## src/rtl/mem_stage_pkg.sv

```systemverilog
// Shared constants for the memory stage: state encoding, default widths and
// the alignment rule for 16-bit memory accesses.
package mem_stage_pkg;

  localparam int MEM_DW = 16;
  localparam int MEM_RW = 3;

  localparam logic [1:0] ST_IDLE   = 2'd0;
  localparam logic [1:0] ST_REQ    = 2'd1;
  localparam logic [1:0] ST_WAIT   = 2'd2;
  localparam logic [1:0] ST_HALTED = 2'd3;

  // Word accesses must be even; an odd address on a load/store is fatal.
  function automatic logic is_misaligned(input logic addr_lsb, input logic rd,
                                         input logic wr);
    return addr_lsb & (rd | wr);
  endfunction

endpackage

```

## src/rtl/mem_stage_mem_wb_reg.sv

```systemverilog
// MEM/WB pipeline register: load captures a full writeback payload and sets
// valid, bubble only clears valid and leaves the payload untouched.
module mem_wb_reg
  import mem_stage_pkg::*;
#(
  parameter int DW = MEM_DW,
  parameter int RW = MEM_RW
) (
  input  logic          clk,
  input  logic          rst_n,
  input  logic          load,
  input  logic          bubble,
  input  logic [DW-1:0] d_memout,
  input  logic [DW-1:0] d_data,
  input  logic [DW-1:0] d_pcinc,
  input  logic          d_cond,
  input  logic          d_pctoreg,
  input  logic          d_memtoreg,
  input  logic          d_set,
  input  logic          d_regwrite,
  input  logic [RW-1:0] d_writereg,
  input  logic          d_halt,
  input  logic          d_err,
  output logic          wb_valid,
  output logic [DW-1:0] wb_memout,
  output logic [DW-1:0] wb_data,
  output logic [DW-1:0] wb_pcinc,
  output logic          wb_cond,
  output logic          wb_pctoreg,
  output logic          wb_memtoreg,
  output logic          wb_set,
  output logic          wb_regwrite,
  output logic [RW-1:0] wb_writereg,
  output logic          wb_halt,
  output logic          wb_err
);

  always_ff @(posedge clk or negedge rst_n) begin
    if (!rst_n) begin
      wb_valid    <= 1'b0;
      wb_memout   <= '0;
      wb_data     <= '0;
      wb_pcinc    <= '0;
      wb_cond     <= 1'b0;
      wb_pctoreg  <= 1'b0;
      wb_memtoreg <= 1'b0;
      wb_set      <= 1'b0;
      wb_regwrite <= 1'b0;
      wb_writereg <= '0;
      wb_halt     <= 1'b0;
      wb_err      <= 1'b0;
    end else if (load) begin
      wb_valid    <= 1'b1;
      wb_memout   <= d_memout;
      wb_data     <= d_data;
      wb_pcinc    <= d_pcinc;
      wb_cond     <= d_cond;
      wb_pctoreg  <= d_pctoreg;
      wb_memtoreg <= d_memtoreg;
      wb_set      <= d_set;
      wb_regwrite <= d_regwrite;
      wb_writereg <= d_writereg;
      wb_halt     <= d_halt;
      wb_err      <= d_err;
    end else if (bubble) begin
      wb_valid <= 1'b0;
    end
  end

endmodule

```

## src/rtl/mem_stage.sv

```systemverilog
// Memory stage: issues loads/stores over a req/stall/done handshake, stalls
// upstream while an access is in flight, and feeds the MEM/WB register.
module mem_stage
  import mem_stage_pkg::*;
#(
  parameter int DW      = MEM_DW,
  parameter int RW      = MEM_RW,
  parameter int TIMEOUT = 255
) (
  input  logic          clk,
  input  logic          rst_n,
  input  logic          in_valid,
  input  logic [DW-1:0] in_addr,
  input  logic [DW-1:0] in_wdata,
  input  logic [DW-1:0] in_pcinc,
  input  logic          in_cond,
  input  logic          in_memread,
  input  logic          in_memwrite,
  input  logic          in_pctoreg,
  input  logic          in_memtoreg,
  input  logic          in_set,
  input  logic          in_regwrite,
  input  logic [RW-1:0] in_writereg,
  input  logic          in_halt,
  input  logic          flush,
  output logic          stall_out,
  output logic          mem_req,
  output logic          mem_wr,
  output logic [DW-1:0] mem_addr,
  output logic [DW-1:0] mem_wdata,
  input  logic          mem_stall,
  input  logic          mem_done,
  input  logic [DW-1:0] mem_rdata,
  output logic          wb_valid,
  output logic [DW-1:0] wb_memout,
  output logic [DW-1:0] wb_data,
  output logic [DW-1:0] wb_pcinc,
  output logic          wb_cond,
  output logic          wb_pctoreg,
  output logic          wb_memtoreg,
  output logic          wb_set,
  output logic          wb_regwrite,
  output logic [RW-1:0] wb_writereg,
  output logic          wb_halt,
  output logic          wb_err
);

  localparam int CW = $clog2(TIMEOUT + 1);

  logic [1:0]    state, state_nxt;
  logic [CW-1:0] cnt;

  logic [DW-1:0] hold_addr_p0, hold_wdata_p0, hold_pcinc_p0;
  logic          hold_cond_p0, hold_memread_p0, hold_memwrite_p0;
  logic          hold_pctoreg_p0, hold_memtoreg_p0, hold_set_p0;
  logic          hold_regwrite_p0, hold_halt_p0;
  logic [RW-1:0] hold_writereg_p0;

  logic          accept, mem_op;
  logic          load, bubble, capture, cnt_clr, cnt_inc, use_hold, ld_err;
  logic [DW-1:0] ld_memout;

  assign accept = in_valid & ~flush;
  assign mem_op = in_memread | in_memwrite;

  always_comb begin
    state_nxt = state;
    load      = 1'b0;
    bubble    = 1'b0;
    capture   = 1'b0;
    cnt_clr   = 1'b0;
    cnt_inc   = 1'b0;
    use_hold  = 1'b0;
    ld_err    = 1'b0;
    ld_memout = '0;
    case (state)
      ST_IDLE: begin
        if (!accept) begin
          bubble = 1'b1;
        end else if (!mem_op) begin
          load = 1'b1;
          if (in_halt) state_nxt = ST_HALTED;
        end else if (is_misaligned(in_addr[0], in_memread, in_memwrite)) begin
          load      = 1'b1;
          ld_err    = 1'b1;
          state_nxt = ST_HALTED;
        end else begin
          capture   = 1'b1;
          bubble    = 1'b1;
          state_nxt = ST_REQ;
        end
      end
      ST_REQ: begin
        if (!mem_stall) begin
          cnt_clr   = 1'b1;
          state_nxt = ST_WAIT;
        end
      end
      ST_WAIT: begin
        // done is only honoured here, never on the cycle the request is taken
        if (mem_done) begin
          load      = 1'b1;
          use_hold  = 1'b1;
          ld_memout = hold_memread_p0 ? mem_rdata : '0;
          state_nxt = ST_IDLE;
        end else if (cnt == CW'(TIMEOUT)) begin
          load      = 1'b1;
          use_hold  = 1'b1;
          ld_err    = 1'b1;
          state_nxt = ST_HALTED;
        end else begin
          cnt_inc = 1'b1;
        end
      end
      default: bubble = 1'b1;
    endcase
  end

  // Control stage: FSM and timeout counter
  always_ff @(posedge clk or negedge rst_n) begin
    if (!rst_n) begin
      state <= ST_IDLE;
      cnt   <= '0;
    end else begin
      state <= state_nxt;
      if (cnt_clr)      cnt <= '0;
      else if (cnt_inc) cnt <= cnt + CW'(1);
    end
  end

  // Holding stage: EX/MEM contents kept stable for the whole access
  always_ff @(posedge clk or negedge rst_n) begin
    if (!rst_n) begin
      hold_addr_p0     <= '0;
      hold_wdata_p0    <= '0;
      hold_pcinc_p0    <= '0;
      hold_cond_p0     <= 1'b0;
      hold_memread_p0  <= 1'b0;
      hold_memwrite_p0 <= 1'b0;
      hold_pctoreg_p0  <= 1'b0;
      hold_memtoreg_p0 <= 1'b0;
      hold_set_p0      <= 1'b0;
      hold_regwrite_p0 <= 1'b0;
      hold_writereg_p0 <= '0;
      hold_halt_p0     <= 1'b0;
    end else if (capture) begin
      hold_addr_p0     <= in_addr;
      hold_wdata_p0    <= in_wdata;
      hold_pcinc_p0    <= in_pcinc;
      hold_cond_p0     <= in_cond;
      hold_memread_p0  <= in_memread;
      hold_memwrite_p0 <= in_memwrite;
      hold_pctoreg_p0  <= in_pctoreg;
      hold_memtoreg_p0 <= in_memtoreg;
      hold_set_p0      <= in_set;
      hold_regwrite_p0 <= in_regwrite;
      hold_writereg_p0 <= in_writereg;
      hold_halt_p0     <= in_halt;
    end
  end

  assign stall_out = (state != ST_IDLE);
  assign mem_req   = (state == ST_REQ);
  assign mem_wr    = mem_req & hold_memwrite_p0;
  assign mem_addr  = mem_req ? hold_addr_p0  : '0;
  assign mem_wdata = mem_req ? hold_wdata_p0 : '0;

  // Writeback stage: payload from inputs (IDLE) or holding registers (WAIT)
  mem_wb_reg #(
    .DW (DW),
    .RW (RW)
  ) u_mem_wb_reg (
    .clk         (clk),
    .rst_n       (rst_n),
    .load        (load),
    .bubble      (bubble),
    .d_memout    (ld_memout),
    .d_data      (use_hold ? hold_addr_p0     : in_addr),
    .d_pcinc     (use_hold ? hold_pcinc_p0    : in_pcinc),
    .d_cond      (use_hold ? hold_cond_p0     : in_cond),
    .d_pctoreg   (use_hold ? hold_pctoreg_p0  : in_pctoreg),
    .d_memtoreg  (use_hold ? hold_memtoreg_p0 : in_memtoreg),
    .d_set       (use_hold ? hold_set_p0      : in_set),
    .d_regwrite  ((use_hold ? hold_regwrite_p0 : in_regwrite) & ~ld_err),
    .d_writereg  (use_hold ? hold_writereg_p0 : in_writereg),
    .d_halt      (use_hold ? hold_halt_p0     : in_halt),
    .d_err       (ld_err),
    .wb_valid    (wb_valid),
    .wb_memout   (wb_memout),
    .wb_data     (wb_data),
    .wb_pcinc    (wb_pcinc),
    .wb_cond     (wb_cond),
    .wb_pctoreg  (wb_pctoreg),
    .wb_memtoreg (wb_memtoreg),
    .wb_set      (wb_set),
    .wb_regwrite (wb_regwrite),
    .wb_writereg (wb_writereg),
    .wb_halt     (wb_halt),
    .wb_err      (wb_err)
  );

endmodule

```

## config.mk

```make
export PLATFORM = ihp-sg13g2
export DESIGN_NAME = mem_stage
export DESIGN_NICKNAME = d
export VERILOG_FILES = /design/src/rtl/mem_stage_pkg.sv /design/src/rtl/mem_stage_mem_wb_reg.sv /design/src/rtl/mem_stage.sv
export SDC_FILE = /design/constraint.sdc
export NUM_CORES = 1
export LEC_CHECK = 0
export BUFFER_PORTS_ARGS = -buffer_cell sg13g2_buf_2
export CORE_MARGIN = 20
export CORE_UTILIZATION = 40
export DETAILED_ROUTE_END_ITERATION = 10
export GPL_ROUTABILITY_DRIVEN = 1
export PLACE_DENSITY_LB_ADDON = 0.05
export SYNTH_ARGS = -nofsm -noshare
export SYNTH_HDL_FRONTEND = slang
export SYNTH_SLANG_ARGS = --single-unit
```

## constraint.sdc

```tcl
create_clock -name clk -period 3.1 [get_ports clk]
set_input_delay 0.62 -clock clk [delete_from_list [all_inputs] [get_ports clk]]
set_output_delay 0.62 -clock clk [all_outputs]
set_load 0.005 [all_outputs]
```

Word level (Yosys, flattened, before mapping)
Index checks and enable logic that the tools add are counted.

Div/mod/pow operators: 0. $mul: 0. Shifts and indexed selects: 0. Reduce and logical (&&, ||, !) cells: 7. $add $sub $neg: 1. Mux-type cells: 48. Equality and inequality tests: 7. $lt $le $gt $ge: 0. Bitwise gates (word level): 7.

Operator list (number): two-way mux 16 bit (7); two-way mux 1 bit (27); two-way mux 8 bit (2); two-way mux 2 bit (7); adder 8 x 1 -> 8 bit, second input constant (1); == test 8 bit, second input constant (1); != test 3 bit, second input constant (2); case mux 1 bit (2 select lines) (3); case mux 2 bit (3 select lines) (1); nonzero test 2 bit (3); AND reduction 5 bit (1); AND 1 bit (4); != test 2 bit, second input constant (2); two-way mux 3 bit (1); nonzero test 3 bit (1); == test 2 x 1 -> 1 bit, second input constant (1); == test 2 bit, second input constant (1); zero test 2 bit (1); NOT 1 bit (2); OR reduction 2 bit (1); OR 1 bit (1).

ROM bits: 0. Bits in latches: 0. Output and inout port bits: 94. RAM bits: 0. Logic and storage cells: 96. Memories: 0. Register bits: 128.

Logic depth before layout (Yosys ltp)
Depth after elaboration: 8. Depth in mapped cells: 11. Mapped depth without buffers: 5.

Hierarchy
From an unflattened synthesis, not the netlist that was laid out.

Cells, all modules: 433. Area, all modules: 10748.5 um2.

By module, submodules not included: mem_stage (cells each 307, sequential area each 3380.2 um2, area an instance 6540.9 um2, times used 1); mem_wb_reg (cells each 126, sequential area each 2890.3 um2, area an instance 4207.6 um2, times used 1).

Worst setup path after synthesis
OpenSTA, ideal clock, no wires.

Path kind: input to register. Start: input port in_memread. End: register hold_addr_p0[1]. Slack: 1.542 ns. Library setup time: 0.122 ns. Arrival time: 1.437 ns. Cell stages on the path: 8. Path buffers: 4. Cells stage by stage: nor2_1 > or2_1 > buf_2 > nor3_1 > buf_2 > buf_8 > buf_2 > mux2_1.

Longest elaborated chain between the ends: 6.

RTL lines: from (decl) (line mem_stage.sv:17) `input logic in_memread,`; OR 1 bit * (line mem_stage_pkg.sv:16, mem_stage.sv:64); AND 1 bit (line mem_stage_pkg.sv:16) `return addr_lsb & (rd | wr);`; two-way mux 1 bit (line mem_stage.sv:83) `end else if (is_misaligned(in_addr[0], in_memread, in_memwrite)) begin`; two-way mux 1 bit * (line mem_stage.sv:80) `end else if (!mem_op) begin`; two-way mux 1 bit * (line mem_stage.sv:78) `if (!accept) begin`; two-way mux 1 bit * (line mem_stage.sv:76) `case (state)`; to (signal assigned) (line mem_stage.sv:147) `hold_addr_p0 <= in_addr;`; to (decl) (line mem_stage.sv:53) `logic [DW-1:0] hold_addr_p0, hold_wdata_p0, hold_pcinc_p0;`.

Every way passes the cells marked *; elsewhere a longest branch is shown, timed or not. A chain may end at the register's enable or synchronous reset.

Worst setup path in the final report
Start: register state[0]. End: output port mem_wdata[2].

Longest elaborated chain between the ends: 2.

RTL lines: from (decl) (line mem_stage.sv:50) `logic [1:0] state, state_nxt;`; from (signal assigned) (line mem_stage.sv:125) `state <= state_nxt;`; == test 2 x 1 -> 1 bit (line mem_stage.sv:163) `assign mem_req = (state == ST_REQ);`; two-way mux 16 bit (line mem_stage.sv:166) `assign mem_wdata = mem_req ? hold_wdata_p0 : '0;`; to (decl) (line mem_stage.sv:30) `output logic [DW-1:0] mem_wdata,`.

Every way passes these cells.

==> impl_metrics.csv <==
group,metric,value,unit
clock_tree,postCtsSetupBuffers,0,
detailed_routing,wl,22100,um
run,cap_violations,0,
pwr,p_leak,0.812,uW
worst_setup_path,endpoint_kind,"output pin",
clock_tree,clockBufferDepth,3,
clock_tree,h-tree-depth,5,
clock_tree,insertion_delay,0.37,ns
pwr,powerDensity,509,nW/um^2
global_route,grt_pass1_wl,33800,um
placed_design,placed_area,11700,sq um
layout,stdcell_area,13200,sq um
clock_tree,post_cts_resized,0,
detailed_routing,num_vias,4260,
sta,rsz0062_at_grt,"false",
layout,diodes,0,
clock_tree,cts_sinks,128,
layout,fillerInstances,1353,
sta,fin_crit,2.20,ns
status,status,"finished, violations left",
synth,yosysWarningCount,1,
placed_design,io_buffer_count,174,
status,violations,"max-fanout violations",
synth,synth_nets,577,
clock_tree,cts_inserted_buffers,49,
global_route,grt_max_degree,17,
floorplanning,die-area,39700,sq um
detailed_routing,drc,0,
clock_tree,cts_tree,"built",
pwr,fin_total_pwr,6720,uW
global_route,gr-usage-all-layers,7.56,%
synth,ys_seq_area_share,61.8,%
synth,synth_cell_types,27,
sta,drv_fanout,1,
worst_setup_path,cp_common_cell,"buf_1",
placed_design,dpl.hpwl,17400,um
sta,holdWs,0.285,ns
placed_design,post-place-cells,693,
placed_design,gp_congestion,0.564,
clock_tree,clkTransAtPathRegs,0.02,ns
detailed_routing,first_iter_violations,141,
layout,final_layout_size_suffix_gt1_share,30.2,%
floorplanning,row_count,41,
worst_setup_path,max_stage_delay,0.31,ns
sta,skew,0.00483,ns
sta,hold_viol_final,0,
sta,fmax,456,MHz
worst_setup_path,crit_slowest_cell,"nor2b_1",
sta,min_period_over_period,70.8,%
pwr,pwr-share-clk,31.7,%
global_route,grt_pass1_vias,4899,
worst_setup_path,crit_type,"reg2out",
floorplanning,core-area,24600,sq um
floorplanning,tap_cells,0,
pwr,seqPwrFrac,51.6,%
floorplanning,fp.dieW,199,um
worst_setup_path,worstSetupStartpointType,"flip-flop",
detailed_routing,firstDrtPassIters,4,
detailed_routing,vias_per_cell,5.74,
worst_setup_path,crit_chain,"nor2b_1 > buf_1 > buf_1 > and2_1 > buf_2",
synth,synth-main-ff-cell,"dfrbpq_1",
synth,syn_inst,496,
worst_setup_path,worstPathRequired,2.48,ns
detailed_routing,postRouteAntennaNets,0,
sta,finalSetupViolCount,0,
pwr,p_comb_share,16.7,%
sta,worst_slew_pin_slew,0.327,ns
pwr,internal_power,5340,uW
worst_setup_path,cp.arrival,1.58,ns
global_route,overflow,0,
sta,slew_viol_final,0,
global_route,antenna_found_initial,0,
synth,syn_avg_cell_area,20.4,sq um
sta,slew_headroom,87.0,%
layout,final_nets,825,
floorplanning,die_h,199,um
clock_tree,cts_root_buf,"buf_8",
floorplanning,io_pins,175,
sta,setup-tns-final,0,ns
worst_hold_path,holdCritPathClass,"reg2reg",
detailed_routing,wire_per_inst,29.8,um
synth,ys_ff_latch,128,
clock_tree,hold_buffers,0,
pwr,netSwitchingPower,1380,uW
layout,area_growth,30.1,%
pwr,worst_ir_drop_vdd,5.76,mV
floorplanning,start_util,41.2,%
pwr,switching_share,20.5,%
synth,syn_area,10100,sq um
worst_setup_path,worst-path-max-fanout,8,
layout,fin_cells,742,
## layout make-up
cell class                 instances  area, sq um  share of cell area [%]
multi-input combinational        273         3090                    23.4
timing repair buffer             234         2010                    15.3
clock buffer                      49         1500                    11.4
inverter                          58          316                    2.39
sequential                       128         6270                    47.5
## kinds of logic (layout without fill, tap and decap cells)
| logic type | count (synthesis) | count (layout) | share of synthesized area (%) |
|---|---|---|---|
| xor gates and xnor gates | 3 | 3 | 0.429 |
| and+or+nand+nor | 99 | 99 | 8.68 |
| DFF | 128 | 128 | 61.8 |
| muxes | 58 | 58 | 10.4 |
| AOI/OAI and AO/OA | 113 | 113 | 11.0 |
| buffers and inverters | 95 | 341 | 7.68 |
## cells in the mapped netlist (5+ instances only)
cell      instances  area share [%]
dfrbpq_1        128              62
o21ai_1          65             5.8
inv_1            58             3.1
mux2_1           58              10
a22oi_1          42             4.5
and2_1           40             3.6
nand2_1          21             1.5
buf_2            16             1.4
buf_1            13            0.93
nor2_1            8            0.57
buf_8             5             1.2
nand3_1           5            0.45
nand4_1           5            0.54
## critical path: cells and delay by family (launching register included)
family,cells,cell delay [ns]
buffers and inverters,3,0.54
and+or+nand+nor,2,0.44
DFF,1,0.23
## metrics by stage
| stage | util [%] | setup slack (ns) |
|---|---|---|
| after floorplan | - | 1.54 |
| after CTS | 53.6 | 0.816 |
| after global routing | 53.6 | 0.701 |
| final | 53.6 | 0.905 |
| after global placement | 47.5 | 1.05 |
| after detailed placement | 47.5 | 0.997 |
## state kept, by name, summed over array words and instances, names as in the netlist, 2 cells and up
name	count
u_mem_wb_reg.wb_memout	16
cnt	8
state	2
hold_wdata_p0	16
u_mem_wb_reg.wb_writereg	3
u_mem_wb_reg.wb_pcinc	16
u_mem_wb_reg.wb_data	16
hold_writereg_p0	3
hold_pcinc_p0	16
hold_addr_p0	16
## metal layers
layer	track usage (%)	vias up	routed length, um
Metal1	-	2277	-
Metal2	17.3	1969	11200
Metal3	13.4	14	10900
Metal4	0	0	48
Metal5	0	-	0
## power by group through the flow
stage	registers, uW	logic [uW]	clock network (uW)
4_1_cts	3480	1150	2150
6_report	3470	1120	2130
3_3_place_gp	3480	1130	0
3_5_place_dp	3490	1140	0
5_1_grt	3530	1270	2240
2_1_floorplan	3420	677	0
## placed cells by master (no fill, tap or decap)
cell	n
nor2b_1	4
nor2_1	8
a21o_1	1
inv_1	58
a221oi_1	2
xor2_1	3
buf_16	16
buf_2	174
and4_1	1
nand2b_1	2
nand3_1	5
or2_1	4
nor3_1	3
a21oi_1	3
and2_1	40
nand3b_1	3
nor2_2	1
o21ai_1	65
nand2_1	21
and3_1	2
buf_1	60
a22oi_1	42
mux2_1	58
nand4_1	5
dfrbpq_1	128
buf_8	33
## path summary, 6_finish.rpt
| check | startpoint | endpoint | slack (ns) | cells past startpoint |
|---|---|---|---|---|
| max in group asynchronous | rst_n | u_mem_wb_reg.wb_memout[7]$_DFFE_PN0P_ | 1.77 | 4 |
| max | state[0]$_DFFE_PN0P_ | mem_wdata[2] | 0.90 | 5 |
| min reg2reg | u_mem_wb_reg.wb_memout[15]$_DFFE_PN0P_ | u_mem_wb_reg.wb_memout[15]$_DFFE_PN0P_ | 0.28 | 2 |
| max reg2reg | state[0]$_DFFE_PN0P_ | u_mem_wb_reg.wb_writereg[1]$_DFFE_PN0P_ | 1.45 | 8 |
| min | u_mem_wb_reg.wb_memout[15]$_DFFE_PN0P_ | u_mem_wb_reg.wb_memout[15]$_DFFE_PN0P_ | 0.28 | 2 |
| min in group asynchronous | rst_n | hold_wdata_p0[13]$_DFFE_PN0P_ | 0.52 | 1 |
No activity file was read; power rests on OpenSTA's default activity.
